[src/rtl/lcd_sched_pkg.sv]
// lcd_sched_pkg: shared definitions for the LCD update scheduler.
//   state_t     - scheduler FSM encoding (IDLE, WAIT_DONE, HOLDOFF)
//   cnt_width() - bits needed for a counter that runs 0..n-1 (min 1)
//   DEF_*_W     - counter widths for the default parameter values
package lcd_sched_pkg;

  typedef enum logic [1:0] {
    IDLE      = 2'd0,
    WAIT_DONE = 2'd1,
    HOLDOFF   = 2'd2
  } state_t;

  function automatic int cnt_width(input int n);
    if (n <= 2) return 1;
    return $clog2(n);
  endfunction

  localparam int DEF_NUM_REQ        = 4;
  localparam int DEF_HOLDOFF_CYCLES = 16;
  localparam int DEF_REFRESH_PERIOD = 50_000_000;
  localparam int DEF_TIMEOUT_CYCLES = 100_000;

  localparam int DEF_SEL_W     = $clog2(DEF_NUM_REQ);
  localparam int DEF_HOLDOFF_W = cnt_width(DEF_HOLDOFF_CYCLES);
  localparam int DEF_REFRESH_W = cnt_width(DEF_REFRESH_PERIOD);
  localparam int DEF_TIMEOUT_W = cnt_width(DEF_TIMEOUT_CYCLES);

endpackage

[src/rtl/lcd_update_scheduler_rr_arbiter.sv]
// rr_arbiter: combinational round-robin pick over a request vector.
//   req       - request bits, one per requester
//   ptr       - index holding highest priority; priority falls ptr, ptr+1, ...
//   gnt_valid - at least one request is set
//   gnt_idx   - chosen requester (0 when gnt_valid is low)
module rr_arbiter
  import lcd_sched_pkg::*;
#(
  parameter int NUM_REQ = DEF_NUM_REQ,
  localparam int SEL_W  = $clog2(NUM_REQ)
) (
  input  logic [NUM_REQ-1:0] req,
  input  logic [SEL_W-1:0]   ptr,
  output logic               gnt_valid,
  output logic [SEL_W-1:0]   gnt_idx
);

  int               pos;
  logic [SEL_W-1:0] idx;

  always_comb begin
    gnt_valid = 1'b0;
    gnt_idx   = '0;
    pos       = 0;
    idx       = '0;
    for (int i = 0; i < NUM_REQ; i++) begin
      // Walk from ptr upward with wrap; first set bit wins.
      pos = int'(ptr) + i;
      if (pos >= NUM_REQ) pos = pos - NUM_REQ;
      idx = SEL_W'(pos);
      if (!gnt_valid && req[idx]) begin
        gnt_valid = 1'b1;
        gnt_idx   = idx;
      end
    end
  end

endmodule

[src/rtl/lcd_update_scheduler.sv]
// lcd_update_scheduler: latches change pulses as pending redraw requests and
// issues them one at a time, round-robin, to the LCD write engine.
//   clk, reset   - clock; asynchronous active-high reset
//   change       - one-cycle request pulses, one bit per requester
//   lcd_busy     - engine cannot accept a start this cycle
//   lcd_done     - one-cycle completion pulse from the engine
//   lcd_start    - one-cycle grant pulse; lcd_sel names the requester
//   pending      - latched, not yet granted requests
//   full_refresh - one-cycle pulse when the refresh timer forces all requests
//   err          - sticky: engine failed to return done in time
//   state        - current FSM state, for observation
//
// Handshake: a start is issued only from IDLE with lcd_busy low; lcd_start is
// high for exactly the first WAIT_DONE cycle and lcd_sel is stable from then
// until the next start. lcd_done is honoured only in WAIT_DONE (including the
// cycle lcd_start is high); done beats a simultaneous timeout.
module lcd_update_scheduler
  import lcd_sched_pkg::*;
#(
  parameter int NUM_REQ        = DEF_NUM_REQ,
  parameter int HOLDOFF_CYCLES = DEF_HOLDOFF_CYCLES,
  parameter int REFRESH_PERIOD = DEF_REFRESH_PERIOD,
  parameter int TIMEOUT_CYCLES = DEF_TIMEOUT_CYCLES,
  localparam int SEL_W         = $clog2(NUM_REQ)
) (
  input  logic               clk,
  input  logic               reset,
  input  logic [NUM_REQ-1:0] change,
  input  logic               lcd_busy,
  input  logic               lcd_done,
  output logic               lcd_start,
  output logic [SEL_W-1:0]   lcd_sel,
  output logic [NUM_REQ-1:0] pending,
  output logic               full_refresh,
  output logic               err,
  output state_t             state
);

  localparam int RW = cnt_width(REFRESH_PERIOD);
  localparam int TW = cnt_width(TIMEOUT_CYCLES);
  localparam int HW = cnt_width(HOLDOFF_CYCLES);

  localparam bit REF_EN = (REFRESH_PERIOD > 0);
  localparam bit HO_EN  = (HOLDOFF_CYCLES > 0);

  localparam logic [RW-1:0]    REF_LAST = RW'(REF_EN ? REFRESH_PERIOD - 1 : 0);
  localparam logic [TW-1:0]    TO_LAST  = TW'((TIMEOUT_CYCLES > 0) ? TIMEOUT_CYCLES - 1 : 0);
  localparam logic [HW-1:0]    HO_LAST  = HW'(HO_EN ? HOLDOFF_CYCLES - 1 : 0);
  localparam logic [SEL_W-1:0] SEL_LAST = SEL_W'(NUM_REQ - 1);

  state_t             state_next;
  logic [RW-1:0]      refresh_cnt;
  logic [TW-1:0]      to_cnt;
  logic [HW-1:0]      ho_cnt;
  logic [SEL_W-1:0]   ptr;
  logic               gnt_valid;
  logic [SEL_W-1:0]   gnt_idx;
  logic               grant;
  logic               done_hit;
  logic               timeout_hit;
  logic               holdoff_end;
  logic               refresh_fire;
  logic [NUM_REQ-1:0] clr_mask;

  rr_arbiter #(.NUM_REQ(NUM_REQ)) u_arb (
    .req       (pending),
    .ptr       (ptr),
    .gnt_valid (gnt_valid),
    .gnt_idx   (gnt_idx)
  );

  // State register
  always_ff @(posedge clk or posedge reset) begin
    if (reset) state <= IDLE;
    else       state <= state_next;
  end

  // Next-state logic
  always_comb begin
    state_next = state;
    case (state)
      IDLE:      if (grant) state_next = WAIT_DONE;
      WAIT_DONE: if (done_hit || timeout_hit) state_next = HO_EN ? HOLDOFF : IDLE;
      HOLDOFF:   if (holdoff_end) state_next = IDLE;
      default:   state_next = IDLE;
    endcase
  end

  // FSM-derived controls
  always_comb begin
    grant        = (state == IDLE) && gnt_valid && !lcd_busy;
    done_hit     = (state == WAIT_DONE) && lcd_done;
    timeout_hit  = (state == WAIT_DONE) && !lcd_done && (to_cnt == TO_LAST);
    holdoff_end  = (state == HOLDOFF) && (ho_cnt == HO_LAST);
    refresh_fire = REF_EN && (refresh_cnt == REF_LAST);
    clr_mask     = grant ? (NUM_REQ'(1) << gnt_idx) : '0;
  end

  // Counters: timeout and holdoff restart on every entry to their state.
  always_ff @(posedge clk or posedge reset) begin
    if (reset) begin
      refresh_cnt <= '0;
      to_cnt      <= '0;
      ho_cnt      <= '0;
    end else begin
      if (!REF_EN || refresh_fire) refresh_cnt <= '0;
      else                         refresh_cnt <= refresh_cnt + 1'b1;

      if (state == WAIT_DONE && state_next == WAIT_DONE) to_cnt <= to_cnt + 1'b1;
      else                                               to_cnt <= '0;

      if (state == HOLDOFF && state_next == HOLDOFF) ho_cnt <= ho_cnt + 1'b1;
      else                                           ho_cnt <= '0;
    end
  end

  // Pending, pointer and registered outputs. Sets are ORed after the grant
  // clear so a change pulse on the grant edge re-queues the same requester.
  always_ff @(posedge clk or posedge reset) begin
    if (reset) begin
      pending      <= '0;
      ptr          <= '0;
      lcd_start    <= 1'b0;
      lcd_sel      <= '0;
      full_refresh <= 1'b0;
      err          <= 1'b0;
    end else begin
      pending      <= (pending & ~clr_mask) | change | {NUM_REQ{refresh_fire}};
      lcd_start    <= grant;
      full_refresh <= refresh_fire;
      err          <= err | timeout_hit;
      if (grant) begin
        lcd_sel <= gnt_idx;
        ptr     <= (gnt_idx == SEL_LAST) ? '0 : gnt_idx + 1'b1;
      end
    end
  end

endmodule

[config.mk]
export PLATFORM = ihp-sg13g2
export DESIGN_NAME = lcd_update_scheduler
export DESIGN_NICKNAME = d
export VERILOG_FILES = /design/src/rtl/lcd_sched_pkg.sv /design/src/rtl/lcd_update_scheduler_rr_arbiter.sv /design/src/rtl/lcd_update_scheduler.sv
export SDC_FILE = /design/constraint.sdc
export NUM_CORES = 1
export LEC_CHECK = 0
export ABC_AREA = 1
export BUFFER_PORTS_ARGS = -buffer_cell sg13g2_buf_4
export CORE_AREA = 18 18 125 128
export CTS_BUF_LIST = sg13g2_buf_16
export DETAILED_ROUTE_END_ITERATION = 8
export DIE_AREA = 0 0 143 146
export GPL_ROUTABILITY_DRIVEN = 0
export GPL_TIMING_DRIVEN = 0
export HOLD_SLACK_MARGIN = 0.02
export SLEW_MARGIN = 0
export SYNTH_ARGS = -nofsm -noshare
export SYNTH_HDL_FRONTEND = slang
export SYNTH_SLANG_ARGS = --single-unit
[constraint.sdc]
create_clock -name clk -period 2.27 [get_ports clk]
set_input_delay 0.3405 -clock clk [delete_from_list [all_inputs] [get_ports clk]]
set_output_delay 0.3405 -clock clk [all_outputs]
set_load 0.1 [all_outputs]
==> flow_metrics.py, run 1 <==
metrics = {
    "timing": {
        "hold_violations": 0,
        "tns_ns": 0,
        "rsz0062_at_grt": "false",
        "worstMarginPinSlew_ns": 0.2481,
        "drv_fanout": 1,
        "setup_viol": 0,
        "fmax_ghz": 0.5111,
        "drv_slew": 0,
        "max_slew_margin_pct": 90.11,
        "period_minus_slack_ns": 1.957,
        "post-route-period-util_pct": 86.20,
        "fin_skew_ns": 0.02083,
    },
    "clock_tree": {
        "clock-sinks": 60,
        "h-tree-depth": 4,
        "cts_root_buffer": "buf_16",
        "clock_tree.buffer_depth": 2,
        "cts_hold_buf": 0,
        "cts-buffers-inserted": 17,
        "insertion_delay_ns": 0.22,
        "clk_pin_slew_ns": 0.02,
        "cts_resized": 0,
        "cts_tree": "built",
    },
    "power": {
        "total_power_mw": 3.689,
        "p_leak_nw": 357.2,
        "power_density_mw_per_mm2": 594.7,
        "ir_drop_mv": 5.526,
    },
    "detailed_routing": {
        "wl_metal3_mm": 3.024,
        "wl_metal2_mm": 4.207,
        "routedWlPerCell_um": 20.60,
        "ant_nets": 0,
        "drt-initial-drc-count": 106,
        "viasPerCell": 5.802,
        "metal4_length_um": 246,
        "drc": 0,
        "via_count": 2106,
        "wirelength_mm": 7.479,
        "first_pass_iters": 4,
    },
    "worst_hold_path": {
        "min_to": "to_cnt[0]$_DFF_PP0_",
        "hp-start": "to_cnt[0]$_DFF_PP0_",
        "worst_hold_path_type": "reg2reg",
        "hold_depth": 1,
    },
    "run_status": {
        "outcome": "finished with violations",
        "violations": "fanout limit",
    },
    "global_route": {
        "grt_max_degree": 17,
        "grt_first_pass_wirelength_mm": 12.55,
        "grt_pass1_vias": 2138,
        "grtUsageTotal_pct": 5.458,
        "grt_overflow": 0,
        "antenna_found_initial": 0,
    },
    "worst_setup_path": {
        "arrival_ns": 2.05,
        "reg2regPathDepth": 10,
        "r2r_start": "refresh_cnt[0]$_DFF_PP0_",
        "criticalPathCategory": "reg2reg",
        "worst_ep_required_time_ns": 2.37,
        "end_kind": "flip-flop",
        "ff2ff_setup_slack_ns": 0.31,
        "path_max_fanout": 5,
        "startpoint_type": "flip-flop",
        "r2r-end": "refresh_cnt[24]$_DFF_PP0_",
    },
    "floorplanning": {
        "start_util_pct": 44.63,
        "die_x_um": 143,
        "coreArea_mm2": 0.01128,
        "die_h_um": 146,
        "rows": 28,
        "die_area_mm2": 0.02088,
        "io_pins": 19,
        "nWellTaps": 0,
    },
    "layout": {
        "num_antenna_cells": 0,
        "area_growth_pct": 23.25,
        "layout.nets": 369,
        "fill_cells": 623,
        "drive_above_1_share_pct": 12.12,
    },
    "place": {
        "numPortBuffers": 18,
        "place_hpwl_mm": 5.480,
    },
    "yosys": {
        "synth_seq_cells": 60,
        "seq_area_frac_synth_pct": 58.40,
        "yosys_warnings": 1,
        "syn_nets": 316,
        "ys.flop_type": "dfrbpq_1",
        "synth.avg_cell_area_um2": 16.34,
        "netlist_area_mm2": 0.005033,
        "syn_inst": 308,
        "synthDistinctLibCells": 24,
    },
    "job": {
        "maxCapViolations": 0,
    },
}
[final cells by class]
class,instances,area (µm²),share of cell area [%]
flip-flops and latches,60,2939,47.38
clock inverters,4,21.77,0.3510
clock buffers,17,771.1,12.43
repair buffers,34,377.4,6.084
plain buffers,4,29.03,0.4680
inverters,53,288.5,4.650
multi-input cells,191,1776,28.63
[what timing repair did]
item	CTS	global route
endpoints found under the setup margin	0	5
setup buffers	0	2
endpoints found under the hold margin	0	0
[report_power, final]
part / internal (mW) / switching (mW)
logic: 0.185 / 0.451
registers: 1.55 / 0.0418
clock network: 1.08 / 0.376
[stage by stage]
stage          hold WS [ns]  util (%)  cells  worst slack [ns]  area [µm²]
2_1_floorplan        0.2463         -    308            0.5432        5033
3_3_place_gp         0.2575     46.94    326            0.2346        5294
3_5_place_dp         0.2606     47.84    340            0.2132        5396
4_1_cts              0.2676     54.87    361            0.1864        6189
5_1_grt              0.2869     55.00    363           0.01650        6203
6_report             0.2634     55.00    363            0.3134        6203
[worst max-delay path, stage by stage (launching register included)]
cell	delay, ns
dfrbpq_1	0.21
nand3_1	0.19
nor3_2	0.17
nand4_1	0.25
nor3_2	0.23
nand4_1	0.23
nor2_2	0.15
nand2_2	0.09
nor3_2	0.13
nand2_1	0.10
xnor2_1	0.10
[cell families (layout without fill, tap and decap cells)]
logic type | count (synthesis) | in the layout | share of synthesized area [%]
flip-flops | 60 | 60 | 58.40
XOR/XNOR | 11 | 11 | 3.172
AO/OA/AOI/OAI | 27 | 27 | 5.118
AND/OR/NAND/NOR | 153 | 153 | 27.00
buffers and inverters | 57 | 112 | 6.309
[worst max path at each step]
stage,slack (ns),endpoint,start,cells past startpoint
finish,0.31,refresh_cnt[24]$_DFF_PP0_,refresh_cnt[0]$_DFF_PP0_,10
detailed placement,0.21,refresh_cnt[24]$_DFF_PP0_,refresh_cnt[0]$_DFF_PP0_,10
floorplan,0.54,refresh_cnt[24]$_DFF_PP0_,refresh_cnt[0]$_DFF_PP0_,10
global placement,0.23,refresh_cnt[22]$_DFF_PP0_,reset,2
CTS,0.19,refresh_cnt[24]$_DFF_PP0_,refresh_cnt[0]$_DFF_PP0_,10
global route,0.02,to_cnt[16]$_DFF_PP0_,to_cnt[0]$_DFF_PP0_,13
[cell usage after synthesis (6+ instances only)]
cell	count	share of area [%]
nor2b_1	10	1.8
nand3_1	8	1.4
xnor2_1	8	2.3
nand3b_1	6	1.5
nand4_1	7	1.5
dfrbpq_1	60	58
inv_1	53	5.7
nor2_1	34	4.9
nand2_1	39	5.6
o21ai_1	8	1.4
a21oi_1	15	2.7
nor3_1	31	5.6
[sequential cells by signal, indices dropped and copies added, names as in the netlist, 2 cells and up]
name / count
pending: 4
lcd_sel: 2
to_cnt: 17
refresh_cnt: 26
state: 2
ptr: 2
ho_cnt: 4
[placed cells by master (no fill, tap or decap), types with 3 or more instances in the layout]
master	n
dfrbpq_1	60
inv_1	57
nand2_1	39
nor2_1	34
nor3_1	31
buf_1	20
buf_4	18
buf_16	17
a21oi_1	15
nor2b_1	10
o21ai_1	8
nand3_1	8
xnor2_1	8
nand4_1	7
nand3b_1	6
nor4_1	5
nor3_2	5
a21o_1	3
nand2b_1	3
xor2_1	3
[routing by layer]
layer	vias up	global-route usage (%)	part of all wire, %
Metal4	0	0	3.3
Metal1	1152	-	-
Metal5	-	0	0
Metal2	916	13.86	56
Metal3	38	8.478	40
(Power assumes the default switching activity.)
==> run 2, diff against run 1 <==
--- a/config.mk
+++ b/config.mk
@@ -7,13 +7,14 @@
 export LEC_CHECK = 0
 export ABC_AREA = 1
 export BUFFER_PORTS_ARGS = -buffer_cell sg13g2_buf_4
-export CORE_AREA = 18 18 125 128
+export CORE_AREA = 18 18 122 125
 export CTS_BUF_LIST = sg13g2_buf_16
 export DETAILED_ROUTE_END_ITERATION = 8
-export DIE_AREA = 0 0 143 146
+export DIE_AREA = 0 0 140 143
 export GPL_ROUTABILITY_DRIVEN = 0
 export GPL_TIMING_DRIVEN = 0
 export HOLD_SLACK_MARGIN = 0.02
+export PLACE_DENSITY = 0.67
 export SLEW_MARGIN = 0
 export SYNTH_ARGS = -nofsm -noshare
 export SYNTH_HDL_FRONTEND = slang
==> flow_metrics.py, run 2 (synthesis gave the netlist of run 1 again) <==
metrics = {
    "timing": {
        "drv_slew": 0,
        "setup_slack_ns": 0.3150,
        "worstMarginPinSlew_ns": 0.2327,
        "period_minus_slack_ns": 1.955,
        "max_slew_margin_pct": 90.72,
        "setup_viol": 0,
        "fmax_ghz": 0.5115,
        "rsz0062_at_grt": "false",
        "hold_violations": 0,
        "post-route-period-util_pct": 86.12,
        "fin_hold_ws_ns": 0.2647,
        "drv_fanout": 1,
        "fin_skew_ns": 0.01737,
        "tns_ns": 0,
    },
    "worst_setup_path": {
        "r2r-end": "refresh_cnt[21]$_DFF_PP0_",
        "crit_buf_inv": 1,
        "slowest_delay_ns": 0.24,
        "end_kind": "flip-flop",
        "arrival_ns": 2.03,
        "path_max_fanout": 5,
        "startpoint_type": "flip-flop",
        "worst_ep_required_time_ns": 2.35,
        "r2r_start": "refresh_cnt[0]$_DFF_PP0_",
        "crit_slowest_cell": "nand4_1",
        "cpMostUsedCell": "nor3_2",
        "ff2ff_setup_slack_ns": 0.31,
        "reg2regPathDepth": 11,
        "criticalPathCategory": "reg2reg",
        "critical_path.top_delay_family": "simple AND/OR/NAND/NOR gates",
        "path_cells": "nand3_1, nor3_2, nand4_1, nor3_2, nand4_1, buf_4, nor2_2, nand2_2, nor3_2, nand2_1, a21oi_1",
    },
    "floorplanning": {
        "die_h_um": 143,
        "io_pins": 19,
        "nWellTaps": 0,
        "die_x_um": 140,
        "start_util_pct": 45.87,
        "coreArea_mm2": 0.01097,
        "rows": 28,
        "die_area_mm2": 0.02002,
    },
    "detailed_routing": {
        "drt-initial-drc-count": 112,
        "wirelength_mm": 7.423,
        "drc": 0,
        "viasPerCell": 5.686,
        "first_pass_iters": 4,
        "via_count": 2064,
        "routedWlPerCell_um": 20.45,
        "ant_nets": 0,
    },
    "worst_hold_path": {
        "worst_hold_path_type": "reg2reg",
        "hold_depth": 1,
        "min_to": "to_cnt[0]$_DFF_PP0_",
        "hp-start": "to_cnt[0]$_DFF_PP0_",
    },
    "clock_tree": {
        "clk_pin_slew_ns": 0.02,
        "cts_root_buffer": "buf_16",
        "cts_hold_buf": 0,
        "cts_tree": "built",
        "clock-sinks": 60,
        "clock_tree.buffer_depth": 2,
        "cts-buffers-inserted": 17,
        "insertion_delay_ns": 0.22,
        "h-tree-depth": 4,
    },
    "global_route": {
        "antenna_found_initial": 0,
        "grtUsageTotal_pct": 5.713,
        "grt_max_degree": 17,
        "grt_pass1_vias": 2164,
        "grt_overflow": 0,
        "grt_first_pass_wirelength_mm": 12.51,
    },
    "job": {
        "maxCapViolations": 0,
    },
    "layout": {
        "largestRegisters": "refresh_cnt (26), to_cnt (17)",
        "largest_reg_flops": 26,
        "final_cell_mix": "dfrbpq_1, inv_1, nand2_1, nor2_1, nor3_1",
        "num_antenna_cells": 0,
        "fin_util_pct": 56.60,
        "layout.nets": 369,
        "drive_above_1_share_pct": 12.40,
        "largest-register": "refresh_cnt",
        "area_growth_pct": 23.40,
        "mostFrequentLayoutCell": "dfrbpq_1",
    },
    "power": {
        "p_leak_nw": 340.0,
        "power_density_mw_per_mm2": 596.9,
        "ir_drop_mv": 9.004,
    },
    "place": {
        "place_hpwl_mm": 5.395,
        "numPortBuffers": 18,
        "place_ws_ns": 0.2117,
    },
    "run_status": {
        "violations": "fanout limit",
        "outcome": "finished with violations",
    },
}
run 2: cell count changes in the layout (fill, tap and decap cells not counted):
cell	before	now
buf_1	20	19
buf_4	18	19
run 2: per-layer routing:
layer / wire length [µm] / GRT usage [%] / share of wire, % / vias up
Metal1: - / - / - / 1152
Metal4: 40 / 0 / 0.54 / 0
Metal2: 4221 / 15.13 / 57 / 902
Metal5: 0 / 0 / 0 / -
Metal3: 3161 / 8.621 / 43 / 10
run 2: worst max-delay path by stage:
stage                     depth (start not counted)                     start                         to  slack, ns
after floorplan                                  10  refresh_cnt[0]$_DFF_PP0_  refresh_cnt[24]$_DFF_PP0_       0.54
after global placement                            2                     reset  refresh_cnt[22]$_DFF_PP0_       0.22
after detailed placement                         10  refresh_cnt[0]$_DFF_PP0_  refresh_cnt[24]$_DFF_PP0_       0.21
after CTS                                        10  refresh_cnt[0]$_DFF_PP0_  refresh_cnt[21]$_DFF_PP0_       0.13
after global routing                             11  refresh_cnt[0]$_DFF_PP0_  refresh_cnt[24]$_DFF_PP0_       0.09
final                                            11  refresh_cnt[0]$_DFF_PP0_  refresh_cnt[21]$_DFF_PP0_       0.31
run 2: power breakdown:
group          internal, mW  switching [mW]
Clock                  1.08           0.384
Combinational         0.185           0.461
Sequential             1.55          0.0423
Total                  2.82           0.887
run 2: stage by stage:
stage,total power [mW],cell area (µm²),cells
after floorplan,2.077,5033,308
after detailed placement,2.248,5396,340
after global routing,3.838,6211,363
after CTS,3.730,6189,361
final,3.707,6211,363
after global placement,2.229,5294,326
run 2: what timing repair did:
| action | in CTS | in global routing |
|---|---|---|
| setup buffers | 0 | 2 |
| resized for setup | 0 | 0 |
| endpoints found under the setup margin | 0 | 7 |
run 2: layout make-up:
class,count,area [µm²]
inverter,53,288.5
clock inverter,4,21.77
timing repair buffer,34,384.7
multi-input combinational,191,1776
sequential,60,2939
buffer,4,29.03
clock buffer,17,771.1
fill,589,4763
==> run 3, diff against run 2 <==
--- a/config.mk
+++ b/config.mk
@@ -7,14 +7,16 @@
 export LEC_CHECK = 0
 export ABC_AREA = 1
 export BUFFER_PORTS_ARGS = -buffer_cell sg13g2_buf_4
-export CORE_AREA = 18 18 122 125
+export CELL_PAD_IN_SITES_DETAIL_PLACEMENT = 0
+export CELL_PAD_IN_SITES_GLOBAL_PLACEMENT = 1
+export CORE_AREA = 18 18 136 139
 export CTS_BUF_LIST = sg13g2_buf_16
 export DETAILED_ROUTE_END_ITERATION = 8
-export DIE_AREA = 0 0 140 143
+export DIE_AREA = 0 0 154 157
 export GPL_ROUTABILITY_DRIVEN = 0
 export GPL_TIMING_DRIVEN = 0
 export HOLD_SLACK_MARGIN = 0.02
-export PLACE_DENSITY = 0.67
+export PLACE_DENSITY_LB_ADDON = 0.1
 export SLEW_MARGIN = 0
 export SYNTH_ARGS = -nofsm -noshare
 export SYNTH_HDL_FRONTEND = slang
==> flow_metrics.py, run 3 (synthesis gave the netlist of run 1 again) <==
metrics = {
    "run_status": {
        "outcome": "finished with violations",
        "violations": "fanout limit",
    },
    "layout": {
        "num_antenna_cells": 0,
        "final_cell_mix": "dfrbpq_1, inv_1, nand2_1, nor2_1, nor3_1",
        "multi_input_area_mm2": 0.001776,
        "stdcell_area_mm2": 0.006198,
        "mostFrequentLayoutCell": "dfrbpq_1",
        "area_growth_pct": 23.14,
        "layout.nets": 368,
        "largestRegisters": "refresh_cnt (26), to_cnt (17)",
        "largest-register": "refresh_cnt",
        "drive_above_1_share_pct": 12.43,
        "seq_area_mm2": 0.002939,
        "largest_reg_flops": 26,
        "fill_cells": 834,
    },
    "global_route": {
        "grt_pass1_vias": 2208,
        "antenna_found_initial": 0,
        "grt_overflow": 0,
        "grtUsageTotal_pct": 4.834,
        "grt_max_degree": 17,
        "grt_first_pass_wirelength_mm": 12.76,
    },
    "detailed_routing": {
        "routedWlPerCell_um": 21.18,
        "drt-initial-drc-count": 68,
        "viasPerCell": 5.724,
        "ant_nets": 0,
        "metal4_length_um": 25,
        "wl_metal3_mm": 3.601,
        "drc": 0,
        "via_count": 2072,
        "wirelength_mm": 7.668,
        "first_pass_iters": 4,
        "wl_metal2_mm": 4.042,
    },
    "floorplanning": {
        "start_util_pct": 36.52,
        "die_h_um": 157,
        "die_area_mm2": 0.02418,
        "rows": 31,
        "coreArea_mm2": 0.01378,
        "die_x_um": 154,
        "io_pins": 19,
        "nWellTaps": 0,
    },
    "timing": {
        "worstMarginPinSlew_ns": 0.2444,
        "drv_slew": 0,
        "hold_violations": 0,
        "drv_fanout": 1,
        "tns_ns": 0,
        "fin_skew_ns": 0.006569,
        "setup_slack_ns": 0.2911,
        "period_minus_slack_ns": 1.979,
        "rsz0062_at_grt": "false",
        "fin_hold_ws_ns": 0.2710,
        "post-route-period-util_pct": 87.17,
        "setup_viol": 0,
        "fmax_ghz": 0.5053,
        "max_slew_margin_pct": 90.25,
    },
    "power": {
        "power_switching_share_pct": 23.82,
        "internal_power_mw": 2.821,
        "switchingPower_mw": 0.8823,
        "p_leak_nw": 511.0,
        "p_comb_share_pct": 17.3,
        "ir_drop_mv": 10.16,
        "total_power_mw": 3.703,
        "power_density_mw_per_mm2": 597.5,
        "pwr-share-seq_pct": 43.2,
        "p_clk_share_pct": 39.5,
    },
    "clock_tree": {
        "cts-buffers-inserted": 17,
        "clk_pin_slew_ns": 0.02,
        "clock-sinks": 60,
        "cts_root_buffer": "buf_16",
        "cts_hold_buf": 0,
        "insertion_delay_ns": 0.21,
        "cts_tree": "built",
        "clock_tree.buffer_depth": 2,
        "h-tree-depth": 4,
    },
    "place": {
        "numPortBuffers": 18,
        "place_area_mm2": 0.005389,
        "place_ws_ns": 0.1765,
        "place_hpwl_mm": 5.781,
    },
    "worst_hold_path": {
        "hp-start": "to_cnt[0]$_DFF_PP0_",
        "worst_hold_path_type": "reg2reg",
    },
    "worst_setup_path": {
        "arrival_ns": 2.07,
        "ff2ff_setup_slack_ns": 0.29,
        "criticalPathCategory": "reg2reg",
        "r2r_start": "refresh_cnt[0]$_DFF_PP0_",
        "r2r-end": "refresh_cnt[24]$_DFF_PP0_",
        "cp-endpoint": "refresh_cnt[24]$_DFF_PP0_",
        "crit_start": "refresh_cnt[0]$_DFF_PP0_",
        "path_max_fanout": 5,
        "reg2regPathDepth": 11,
        "startpoint_type": "flip-flop",
        "end_kind": "flip-flop",
        "worst_ep_required_time_ns": 2.36,
    },
    "job": {
        "maxCapViolations": 0,
    },
}
## run 3: cell types whose count changed in the layout (fill, tap and decap cells not counted)
cell and change:
buf_4 -1, buf_2 +1, buf_1 -1
## run 3: final cells by class
cell class | instances | share of cell area, %
Sequential cell | 60 | 47.42
Multi-Input combinational cell | 191 | 28.66
Clock buffer | 17 | 12.44
Timing Repair Buffer | 33 | 6.001
Inverter | 53 | 4.655
Buffer | 4 | 0.4684
Clock inverter | 4 | 0.3513
## run 3: worst min-delay path by stage
stage                     endpoint  slack (ns)  cells past startpoint
3_3_place_gp   to_cnt[0]$_DFF_PP0_        0.26                      1
4_1_cts        to_cnt[0]$_DFF_PP0_        0.27                      1
2_1_floorplan  to_cnt[0]$_DFF_PP0_        0.25                      1
6_report       to_cnt[0]$_DFF_PP0_        0.27                      1
5_1_grt        ho_cnt[0]$_DFF_PP0_        0.29                      1
3_5_place_dp   ho_cnt[0]$_DFF_PP0_        0.27                      1
## run 3: worst max-delay path, cell delays in order (launching register included)
cell      delay (ns)
dfrbpq_1        0.21
nand3_1         0.20
nor3_2          0.18
nand4_1         0.23
nor3_2          0.21
nand4_1         0.17
buf_2           0.13
nor2_2          0.10
nand2_2         0.09
nor3_2          0.14
nand2_1         0.09
xnor2_1         0.10
## run 3: what timing repair did
action / 4_1_cts / 5_1_grt
resized for setup: 0 / 0
setup buffers: 0 / 2
hold endpoints to repair: 0 / 0
endpoints found under the setup margin: 0 / 5
## run 3: power by group through the flow
stage | Sequential (mW) | Combinational [mW] | Clock, mW
2_1_floorplan | 1.81 | 0.270 | 0
3_3_place_gp | 1.61 | 0.636 | 0
3_5_place_dp | 1.61 | 0.645 | 0
4_1_cts | 1.60 | 0.646 | 1.49
5_1_grt | 1.61 | 0.707 | 1.52
6_report | 1.60 | 0.640 | 1.46
## run 3: routing by layer
metal	GRT usage [%]	vias to the layer above	share of wire, %
Metal4	0	0	0.33
Metal2	11.76	911	53
Metal5	0	-	0
Metal1	-	1155	-
Metal3	8.044	6	47
## run 3: through the flow
stage	utilization (%)	instances
after floorplan	-	308
after global placement	38.42	326
after detailed placement	39.10	339
after CTS	44.86	360
after global routing	44.98	362
final	44.98	362
